--- config.mk ---
export PLATFORM = ihp-sg13g2
export DESIGN_NAME = tdm_demux4
export DESIGN_NICKNAME = d
export VERILOG_FILES = /design/src/rtl/tdm_demux4.sv
export SDC_FILE = /design/constraint.sdc
export NUM_CORES = 1
export LEC_CHECK = 0
export BUFFER_PORTS_ARGS = -buffer_cell sg13g2_buf_2
export CORE_AREA = 18 18 81 84
export DETAILED_ROUTE_END_ITERATION = 8
export DIE_AREA = 0 0 99 102
export PLACE_DENSITY = 0.53
export SYNTH_ARGS = -nofsm -noshare
export SYNTH_HDL_FRONTEND = slang
export SYNTH_SLANG_ARGS = --single-unit
--- constraint.sdc ---
create_clock -name clk -period 0.95 [get_ports clk]
set_input_delay 0.0475 -clock clk [delete_from_list [all_inputs] [get_ports clk]]
set_output_delay 0.0475 -clock clk [all_outputs]
set_load 0.02 [all_outputs]
--- src/rtl/tdm_demux4.sv ---
// rtl/tdm_demux4.sv - four-channel TDM demultiplexer with frame lock tracking
module tdm_demux4 #(
    parameter int W = 1
) (
    input  logic         clk,
    input  logic         rst,
    input  logic [W-1:0] din,
    input  logic         din_valid,
    input  logic         din_sof,
    output logic [W-1:0] q0,
    output logic [W-1:0] q1,
    output logic [W-1:0] q2,
    output logic [W-1:0] q3,
    output logic         frame_valid,
    output logic         locked,
    output logic         sync_err,
    output logic [1:0]   slot
);

    typedef enum logic {
        HUNT = 1'b0,
        LOCK = 1'b1
    } state_t;

    state_t       state, state_n;
    logic [1:0]   slot_n;
    logic [W-1:0] s0, s1, s2;
    logic [W-1:0] s0_n, s1_n, s2_n;
    logic [W-1:0] q0_n, q1_n, q2_n, q3_n;
    logic         frame_valid_n;
    logic         sync_err_n;

    // State, slot counter, staging and output registers; every output is a flop.
    always_ff @(posedge clk or posedge rst) begin
        if (rst) begin
            state       <= HUNT;
            slot        <= 2'd0;
            s0          <= '0;
            s1          <= '0;
            s2          <= '0;
            q0          <= '0;
            q1          <= '0;
            q2          <= '0;
            q3          <= '0;
            frame_valid <= 1'b0;
            sync_err    <= 1'b0;
        end else begin
            state       <= state_n;
            slot        <= slot_n;
            s0          <= s0_n;
            s1          <= s1_n;
            s2          <= s2_n;
            q0          <= q0_n;
            q1          <= q1_n;
            q2          <= q2_n;
            q3          <= q3_n;
            frame_valid <= frame_valid_n;
            sync_err    <= sync_err_n;
        end
    end

    // Next-state: non-beat cycles hold everything except the two pulses.
    // An sof in the middle of a frame restarts the frame at slot 0 without
    // losing lock; a missing sof at slot 0 drops the beat and falls back to HUNT.
    always_comb begin
        state_n       = state;
        slot_n        = slot;
        s0_n          = s0;
        s1_n          = s1;
        s2_n          = s2;
        q0_n          = q0;
        q1_n          = q1;
        q2_n          = q2;
        q3_n          = q3;
        frame_valid_n = 1'b0;
        sync_err_n    = 1'b0;
        if (din_valid) begin
            case (state)
                HUNT: begin
                    if (din_sof) begin
                        s0_n    = din;
                        slot_n  = 2'd1;
                        state_n = LOCK;
                    end
                end
                LOCK: begin
                    if (din_sof) begin
                        sync_err_n = (slot != 2'd0);
                        s0_n       = din;
                        slot_n     = 2'd1;
                    end else begin
                        case (slot)
                            2'd0: begin
                                sync_err_n = 1'b1;
                                state_n    = HUNT;
                                slot_n     = 2'd0;
                            end
                            2'd1: begin
                                s1_n   = din;
                                slot_n = 2'd2;
                            end
                            2'd2: begin
                                s2_n   = din;
                                slot_n = 2'd3;
                            end
                            default: begin
                                q0_n          = s0;
                                q1_n          = s1;
                                q2_n          = s2;
                                q3_n          = din;
                                frame_valid_n = 1'b1;
                                slot_n        = 2'd0;
                            end
                        endcase
                    end
                end
                default: begin
                    state_n = HUNT;
                    slot_n  = 2'd0;
                end
            endcase
        end
    end

    assign locked = (state == LOCK);

endmodule

**Word-level counts from Yosys, hierarchy flattened**

Index checks and enable logic that the tools add are counted.

- Register bits: 12
- Logic and storage cells: 42
- Output and inout port bits: 9
- Input bits: 5

- Equality and inequality tests: 3
- Reductions and logical operators: 8
- Mux-type cells: 17
- Bitwise logic cells: 3

Operator list:

| operator | count |
|---|---|
| $mux 1 | 12 |
| $reduce_and 4->1 | 3 |
| $pmux 2 s2 | 2 |
| $mux 2 | 2 |
| $reduce_and 2->1 | 2 |
| $not 1->1 | 3 |
| $reduce_or 3->1 | 1 |
| $eq 2x1->1 const B | 1 |
| $eq 2x2->1 const B | 1 |
| $logic_not 2->1 | 1 |
| $ne 2x2->1 const B | 1 |
| $pmux 1 s2 | 1 |
| $reduce_bool 2->1 | 1 |

**Logic depth before layout (Yosys ltp)**

Gate-level depths: netlist of run 1.

- Depth after elaboration: 6
- Mapped depth: 4
- Depth with buffers taken out: 3

**Worst setup path before layout of run 1**

Ideal clock, no wire load.

- Kind: reg2reg
- Start point: register slot[0]
- End point: register q0
- Clock period less this slack: 0.885 ns
- Slack: 0.065 ns
- Path buffers: 1
- Cell stages (with the launch flop): 5
- Required time: 0.831 ns
- Setup time: 0.119 ns
- Arrival time: 0.766 ns
- Path through: dfrbpq_1 -> nor2b_2 -> nand4_1 -> buf_4 -> mux2_1

- Longest elaborated chain between the ends: 4
- Elaborated cells between the ends (all ways): 6
- Classes of those cells: eq/ne (2); bitwise (1); reduce/logical (3)

RTL lines:

| element | line | text |
|---|---|---|
| start: declaration | 17 | `output logic [1:0] slot` |
| start signal: assignment | 49 | `slot <= slot_n;` |
| $eq 2x2->1 (tied with other cells) | 92 | `case (slot)` |
| $reduce_or 3->1 (no line) (*) | n/a |  |
| $not 1->1 (no line) (*) | n/a |  |
| $reduce_and 4->1 (no line) (*) | n/a |  |
| end signal: assignment | 53 | `q0 <= q0_n;` |
| end: declaration | 10 | `output logic [W-1:0] q0,` |

Mark *: on every way between the ends. The rest lies on a longest branch, timed or not.
A chain may end at the register's enable or synchronous reset.

**Worst setup path after layout of run 1**

- Start point: register slot[0]
- End point: register q1

- Longest elaborated chain between the ends: 4
- Elaborated cells between the ends (all ways): 6
- Classes of those cells: eq/ne (2); bitwise (1); reduce/logical (3)

RTL lines:

| element | line | text |
|---|---|---|
| $eq 2x2->1 (tied with other cells) | 92 |  |
| $reduce_or 3->1 (no line) (*) | n/a |  |
| $not 1->1 (no line) (*) | n/a |  |
| $reduce_and 4->1 (no line) (*) | n/a |  |
| end signal: assignment | 54 | `q1 <= q1_n;` |
| end: declaration | 11 | `output logic [W-1:0] q1,` |

Marked as above.

==> results of run 1 <==
==> final cells by class <==
cell class / count / area [sq um]
clock buffer: 3 / 27.22
fill: 283 / 2910
inverter: 5 / 27.22
multi-input combinational: 25 / 313.9
sequential: 12 / 587.9
timing repair buffer: 16 / 143.3
==> state kept, by name, indices dropped and copies added, names as in the netlist <==
| signal | count |
|---|---|
| q2 | 1 |
| frame_valid | 1 |
| q0 | 1 |
| sync_err | 1 |
| locked | 1 |
| s1 | 1 |
| s0 | 1 |
| q3 | 1 |
| q1 | 1 |
| s2 | 1 |
| slot | 2 |
==> kinds of logic after synthesis <==
| group | synth area share [%] |
|---|---|
| xor gates and xnor gates | 1.556 |
| buffers and inverters | 4.475 |
| AOI/OAI and AO/OA | 5.253 |
| DFF | 63.04 |
| muxes | 13.62 |
| and+or+nand+nor | 12.06 |
==> through the flow <==
step                      util [%]  hold WS, ns  cell area (sq um)
after floorplan                  -       0.1616              932.6
after global placement       26.43       0.2752               1060
after detailed placement     26.43       0.2762               1060
after CTS                    27.10      0.09191               1087
after global routing         27.42      0.09446               1100
final                        27.42      0.09723               1100
==> power by group <==
| part | switching (uW) | internal, uW |
|---|---|---|
| Clock | 93.6 | 63.1 |
| Combinational | 158 | 163 |
| Sequential | 65.5 | 898 |
| Total | 317 | 1120 |
==> cells in the final DEF, fill, tap and decap left out <==
master	synthesis	final
buf_2	0	18
dfrbpq_1	12	12
mux2_1	7	7
inv_1	5	5
nand2_1	3	3
o21ai_1	2	2
a21oi_1	2	2
nor2_1	2	2
nor2b_2	1	1
nand4_1	1	1
nor3_1	1	1
a21o_1	1	1
and4_1	1	1
or2_1	1	1
xnor2_1	1	1
nor2b_1	1	1
nor4_2	0	1
buf_1	0	1
==> synthesized netlist by cell type (all sizes together) <==
cell    count
xnor2       1
nand2       3
and4        1
buf         1
dfrbpq     12
mux2        7
nor2        2
o21ai       2
nor3        1
nor2b       2
a21oi       2
inv         5
or2         1
nor4        1
a21o        1
nand4       1
==> routing by layer <==
layer | vias to the layer above | track usage, %
Metal1 | 191 | -
Metal5 | - | 0
Metal4 | 0 | 0
Metal3 | 3 | 3.865
Metal2 | 139 | 5.360
==> repair_timing <==
item / 4_1_cts / 5_1_grt
endpoints found under the setup margin: 0 / 5
resized for setup: 0 / 2
endpoints found under the hold margin: 0 / 0
==> final timing paths <==
| kind | startpoint | endpoint | slack, ns | depth (start not counted) |
|---|---|---|---|---|
| max reg2reg | slot[0] | q1 | 0.1 | 4 |
| max | slot[0] | q1 | 0.1 | 4 |
| min reg2reg | s2 | q2 | 0.32 | 1 |
| min | din | q3 | 0.1 | 2 |
| min in group asynchronous | rst | q0 | 0.24 | 2 |
| max in group asynchronous | rst | sync_err | 0.53 | 3 |
==> flow_summary.ini, run 1 <==
[yosys]
ys_seq_area_share_pct = 63.04
ys_top_cells_by_area = dfrbpq_1 (63%), mux2_1 (14%), inv_1 (2.9%)
netlist_area_sq_um = 932.6
synth.avg_cell_area_sq_um = 21.69
ys_warn_count = 1
synth.largest_area_cell = dfrbpq_1
ys_seq_elements = 12
synth_top_area_share_pct = 63.04
synth_cell_type_count = 17
synthCells = 43
syn_nets = 48

[power]
power_uw = 1441
power.density_mw_per_mm2 = 1311
leakage_uw = 0.1849
peakVddDrop_uv = 3090

[die]
tap_cells = 0
core_region_area_sq_mm = 0.004010
fp.dieW_um = 99
die_area_sq_mm = 0.01010
ioPinCount = 14
start_util_pct = 23.26
num_rows = 17
die_y_um = 102

[setup_path]
path_max_fanout = 5
critPathTopFamily = simple AND/OR/NAND/NOR gates
cp_slowest_stage_delay_ns = 0.23
worst-path-buf-inv = 1
startpoint_type = flop
path_cells = nor2b_2 -> nand4_1 -> buf_2 -> mux2_1
end_kind = flop
cp.arrival_ns = 0.90
worstSetupPathType = flop to flop
cp_slowest_cell = dfrbpq_1
critPathRequiredTime_ns = 1.00

[place]
post-place-ws_ns = 0.09202
gp_congestion = 0.4725
dp_cells = 58
dp_hpwl_mm = 1.199
portBuffers = 13

[grt]
grt_pass1_wl_mm = 2.412
grt_max_degree = 8
grt_usage_pct = 2.274
overflow = 0
grt_pass1_vias = 367
antenna_found_initial = 0

[detailed_routing]
top_layer_used = Metal4
vias_per_cell = 5.459
route.detailed.drc = 0
metal4WireLength_um = 7
drt_wl_total_mm = 1.470
wl_metal2_um = 727
routed-via-count = 333
wl_per_cell_um = 24.10
drtIter0Drc = 25
wl_metal3_um = 736
postRouteAntennaNets = 0
drtPass1Iterations = 4

[timing]
fmax_mhz = 1175
worst_slew_margin_rel_pct = 92.07
setup_slack_ns = 0.09914
slew_violations = 0
finalClockSkew_ns = 0.004485
setup_violations = 0
finalSetupTns_ns = 0
worst-slew-pin-transition_ns = 0.1989
min_period_ns = 0.8509
fin_crit_sh_pct = 89.56
rsz0062_at_grt = no
finalHoldViolations = 0
drv_fanout = 0

[clock_network]
cts_tree = built
clock-sinks = 12
cts-buffers-inserted = 3
clk_latency_ns = 0.16
cts_root_buf = buf_2
cts.clk_slew.worst_paths_ns = 0.07
post-cts-setup-buffers = 0
clockBufferDepth = 2
hold_buffers = 0
ctsHtreeMaxLevel = 1

[min_path]
hp-class = primary input to flop

[finish]
syn2layout_area_growth_pct = 17.90
drive_gt1_share_pct = 32.79
nets = 68
antenna_cells = 0
fin_cells = 61

[run]
maxCapViolCount = 0

[status]
outcome = complete, no violations
Power figures use the tool's default switching activity.
==> run 2: changes to the inputs <==
CELL_PAD_IN_SITES_DETAIL_PLACEMENT = 0   (was unset)
CELL_PAD_IN_SITES_GLOBAL_PLACEMENT = 2   (was unset)
PLACE_DENSITY = 0.67   (was 0.53)
==> run 2 against run 1 <==
Against the previous run:
- largest power group unchanged
- critical path type unchanged
- hold slack worse by 0.0069 ns
- critical path depth down 1
- sequential share of layout area is 0.62 points higher
- via count rose by 6.9%
- clock power grew 3%
- non-clock buffer count unchanged
- setup slack got worse by 0.0037 ns
- flip-flop and latch count stayed put
- final cell count unchanged
- critical endpoint is now s2
- clock skew grew 0.0016 ns
- largest cell class unchanged
==> flow_summary.ini, run 2 (same netlist as run 1, synthesis figures left out) <==
[status]
outcome = complete, no violations

[setup_path]
critPathTopFamily = simple AND/OR/NAND/NOR gates
path_cells = nand2_1 -> nor4_1 -> mux2_1
worst-path-buf-inv = 0
worstSetupPathType = flop to flop
end_kind = flop
cp_slowest_stage_delay_ns = 0.27
rr_startpoint = locked
startpoint_type = flop
rrSetupSlack_ns = 0.1
cp.arrival_ns = 0.92
critPathRequiredTime_ns = 1.01
cp_slowest_cell = dfrbpq_1
path_max_fanout = 7
crit_path_start = locked

[die]
ioPinCount = 14
tap_cells = 0
core_region_area_sq_mm = 0.004010
die_y_um = 102
fp.dieW_um = 99
num_rows = 17
die_area_sq_mm = 0.01010
start_util_pct = 23.26

[clock_network]
cts_tree = built
cts-buffers-inserted = 3
post-cts-setup-buffers = 0
cts_root_buf = buf_2
clockBufferDepth = 2
ctsHtreeMaxLevel = 1
hold_buffers = 0
clock-sinks = 12
post_cts_resized = 0
clk_latency_ns = 0.17
cts.clk_slew.worst_paths_ns = 0.07

[power]
pwr-share-comb_pct = 22.4
peakVddDrop_uv = 5034
switching_share_pct = 22.31
seq_power_share_pct = 66.4
leakage_uw = 0.1848
power.density_mw_per_mm2 = 1330
p_clk_share_pct = 11.2
power_uw = 1446
switching_power_uw = 322.6
p_int_uw = 1123

[grt]
use_metal4_pct = 0
antenna_found_initial = 0
global_route.usage.metal2_pct = 5.360
grt_max_degree = 9
use_metal3_pct = 4.125
grt_pass1_vias = 407
grt_usage_pct = 2.347
overflow = 0
grt_pass1_wl_mm = 2.498
globalRoute.busiestLayer = Metal2

[timing]
setup_violations = 0
finalSetupTns_ns = 0
finalClockSkew_ns = 0.006105
rsz0062_at_grt = no
drv_fanout = 0
worst_slew_margin_rel_pct = 93.29
slew_violations = 0
worst-slew-pin-transition_ns = 0.1683
finalHoldViolations = 0
min_period_ns = 0.8546
fmax_mhz = 1170
fin_crit_sh_pct = 89.95

[finish]
mostFrequentLayoutCells = buf_2 (17), dfrbpq_1 (12), mux2_1 (7)
seq_area_sq_um = 587.9
nets = 68
top_register = slot
drive_gt1_share_pct = 29.51
largest_register_ffs = 2
multi_input_area_sq_um = 303.0
syn2layout_area_growth_pct = 16.54
nFillCells = 284
layout_commonest_cell = buf_2
antenna_cells = 0

[detailed_routing]
drt_wl_total_mm = 1.523
routed-via-count = 356
route.detailed.drc = 0
drtPass1Iterations = 4
drtIter0Drc = 25
vias_per_cell = 5.836
wl_per_cell_um = 24.97
postRouteAntennaNets = 0

[place]
portBuffers = 13
dp_hpwl_mm = 1.202
gp_congestion = 0.4751

[min_path]
worstHoldStart = din
hp-class = primary input to flop

[run]
maxCapViolCount = 0
## run 2: cell types whose count changed in the layout (fill, tap and decap cells not counted)
cell,before,now
nor4_2,1,0
buf_1,1,2
nor4_1,0,1
buf_2,18,17
## run 2: path summary, 6_finish.rpt
| check | end | depth (start not counted) |
|---|---|---|
| max | s2 | 3 |
| min | s0 | 2 |
| max reg2reg | s2 | 3 |
| min reg2reg | q1 | 1 |
| max in group asynchronous | frame_valid | 3 |
| min in group asynchronous | slot[0] | 2 |
## run 2: worst reg2reg max path: cells and delay by family (launching register included)
kind,cells,stage delay [ns]
multiplexers,1,0.20
AND/OR/NAND/NOR,2,0.29
flip-flops,1,0.27
## run 2: metal layers
layer | wire (um) | vias up
Metal1 | - | 190
Metal2 | 705 | 163
Metal3 | 810 | 3
Metal4 | 6 | 0
Metal5 | 0 | -
## run 2: layout make-up
cell class | instances | share of cell area (%)
flip-flops and latches | 12 | 54.09
inverters | 5 | 2.504
multi-input cells | 25 | 27.88
clock buffers | 3 | 2.504
repair buffers | 16 | 13.02
## run 2: stage by stage
step	cells	setup WS (ns)	cell area, sq um	hold slack [ns]	utilization (%)
final	61	0.09544	1087	0.09033	27.10
after global routing	61	0.01864	1087	0.07695	27.10
after CTS	61	0.09939	1087	0.08950	27.10
after detailed placement	58	0.1232	1060	0.2741	26.43
after global placement	58	0.1337	1060	0.2752	26.43
after floorplan	43	0.06511	932.6	0.1616	-
## run 2: power groups by stage
stage | combinational, uW | clock (uW) | sequential [uW]
final | 324 | 161 | 960
after global routing | 358 | 189 | 974
after CTS | 330 | 165 | 963
after detailed placement | 330 | 0 | 976
after global placement | 330 | 0 | 973
after floorplan | 131 | 0 | 1030
==> run 3: changes to the inputs <==
ABC_AREA = 1   (was unset)
CORE_AREA = 35 35 98 101   (was 18 18 81 84)
DIE_AREA = 0 0 133 136   (was 0 0 99 102)
PLACE_DENSITY = 0.72   (was 0.67)
==> run 3 against run 2 <==
Against the previous run:
- hold slack got worse by 0.061 ns
- maximum frequency rose by 6.3%
- count of clock-buffer cells in the layout did not move
- synthesized cell count rose by 35%
- area after synthesis rose by 3.5%
- sequential share of layout area fell by 1.9 points
- critical path type unchanged
- largest cell class unchanged
==> flow_summary.ini, run 3 <==
[finish]
final_cell_area_sq_mm = 0.001127
nets = 83
mostFrequentLayoutCells = nand2_1 (18), buf_2 (17), dfrbpq_1 (12)
nFillCells = 265
largest_register_ffs = 2
antenna_cells = 0
seq_area_sq_um = 587.9
layout_commonest_cell = nand2_1
syn2layout_area_growth_pct = 16.73
drive_gt1_share_pct = 26.32
fin_cells = 76
multi_input_area_sq_um = 344.7
top_register = slot

[timing]
worst-slew-pin-transition_ns = 0.1629
min_period_ns = 0.8038
rsz0062_at_grt = no
finalHoldViolations = 0
finalSetupTns_ns = 0
drv_fanout = 0
slew_violations = 0
finalClockSkew_ns = 0.004520
fin_crit_sh_pct = 84.61
fmax_mhz = 1244
worst_slew_margin_rel_pct = 93.50
whs_ns = 0.02977
setup_violations = 0

[power]
leakage_uw = 0.1697
peakVddDrop_uv = 8148
power.density_mw_per_mm2 = 1365

[setup_path]
rr_startpoint = locked
critPathRequiredTime_ns = 1.00
cp.arrival_ns = 0.85
end_kind = flop
cp_slowest_cell = dfrbpq_1
worstSetupPathType = flop to flop
path_cells = nand2_2 -> nor2b_2 -> buf_1 -> nand3_1 -> nand2_1
ff2ff_path_depth = 5
cp_slowest_stage_delay_ns = 0.22
reg2reg_to = q3
rrSetupSlack_ns = 0.15
path_max_fanout = 8
crit_path_start = locked
startpoint_type = flop

[detailed_routing]
routed-via-count = 415
route.detailed.drc = 0
top_layer_used = Metal3
vias_per_cell = 5.461
metal4WireLength_um = 0
drtPass1Iterations = 2
postRouteAntennaNets = 0
wl_per_cell_um = 23.87
drtIter0Drc = 24
wl_metal2_um = 875
drt_wl_total_mm = 1.814
wl_metal3_um = 939

[clock_network]
cts-buffers-inserted = 3
post_cts_resized = 0
clk_latency_ns = 0.17
hold_buffers = 0
cts_root_buf = buf_2
cts.clk_slew.worst_paths_ns = 0.07
post-cts-setup-buffers = 0
clockBufferDepth = 2
clock-sinks = 12
ctsHtreeMaxLevel = 1
cts_tree = built

[yosys]
synth_ff_type = dfrbpq_1
synthCells = 58
synth.largest_area_cell = dfrbpq_1
synthTopCellsByCount = nand2_1 (18), dfrbpq_1 (12), nand3_1 (7)
ys_top_cells_by_area = dfrbpq_1 (61%), nand2_1 (14%), nand3_1 (6.6%)
netlist_area_sq_um = 965.3
ys_seq_elements = 12
ys_warn_count = 1
ys_seq_area_share_pct = 60.90
syn_nets = 63
synth_top_area_share_pct = 60.90
synth_cell_type_count = 13
yosys.cell_count.top_type = nand2_1
synth.avg_cell_area_sq_um = 16.64

[grt]
grt_usage_pct = 1.544
grt_pass1_vias = 456
grt_pass1_wl_mm = 2.930
grt_max_degree = 9
antenna_found_initial = 0
overflow = 0

[run]
maxCapViolCount = 0

[die]
core_region_area_sq_mm = 0.003803
num_rows = 16
ioPinCount = 14
start_util_pct = 25.38
die_area_sq_mm = 0.01809
die_y_um = 136
tap_cells = 0
fp.dieW_um = 133

[place]
gp_congestion = 0.4772
dp_hpwl_mm = 1.478
postPlaceCellArea_sq_mm = 0.001100
dp_cells = 73
portBuffers = 13

[min_path]
hp-class = primary input to flop
hold_depth = 2
worstHoldStart = din_valid
hold_end = locked

[status]
outcome = complete, no violations
## run 3: cell count changes in the layout (fill, tap and decap cells not counted), sizes merged, moves of 2 or more
cell,previous run,this run
mux2,7,1
a21oi,2,0
nor2,2,5
nand3,0,7
nand2,3,20
## run 3: worst max-delay path: cells and delay by family (launching register included)
family                 cells  cell delay, ns
buffers and inverters      1            0.15
flip-flops                 1            0.22
AND/OR/NAND/NOR            4            0.31
## run 3: worst max-delay path by stage
| stage | end | slack (ns) | depth (start not counted) |
|---|---|---|---|
| after floorplan | q0 | 0.19 | 5 |
| after global placement | q1 | 0.18 | 5 |
| after detailed placement | s1 | 0.15 | 6 |
| after CTS | q3 | 0.12 | 5 |
| after global routing | s1 | 0.04 | 6 |
| final | q3 | 0.15 | 5 |
## run 3: cell type report
type,count,share of cell area (%)
sequential,12,52.17
multi-input combinational,40,30.60
timing repair buffer,15,11.92
inverter,6,2.899
clock buffer,3,2.415
## run 3: metal layers
layer	GRT usage, %	vias up
Metal1	-	231
Metal5	0	-
Metal2	3.220	184
Metal4	0	0
Metal3	2.970	0
## run 3: through the flow
stage                     total power (uW)  setup slack [ns]  utilization [%]
final                                 1538            0.1462            29.63
after global routing                  1629           0.04088            29.63
after CTS                             1566            0.1226            29.63
after detailed placement              1407            0.1499            28.91
after global placement                1405            0.1799            28.91
after floorplan                       1233            0.1915                -
## run 3: report_power, final
group / internal [uW] / switching [uW]
Combinational: 156 / 226
Clock: 63.3 / 98.5
Sequential: 920 / 73.9
Total: 1140 / 398
## run 3: cells by family after synthesis
logic type,Yosys count,share of synthesized area [%]
AO/OA/AOI/OAI,2,2.064
multiplexers,1,1.880
flip-flops,12,60.90
XOR/XNOR,1,1.504
buffers and inverters,6,3.384
AND/OR/NAND/NOR,36,30.26
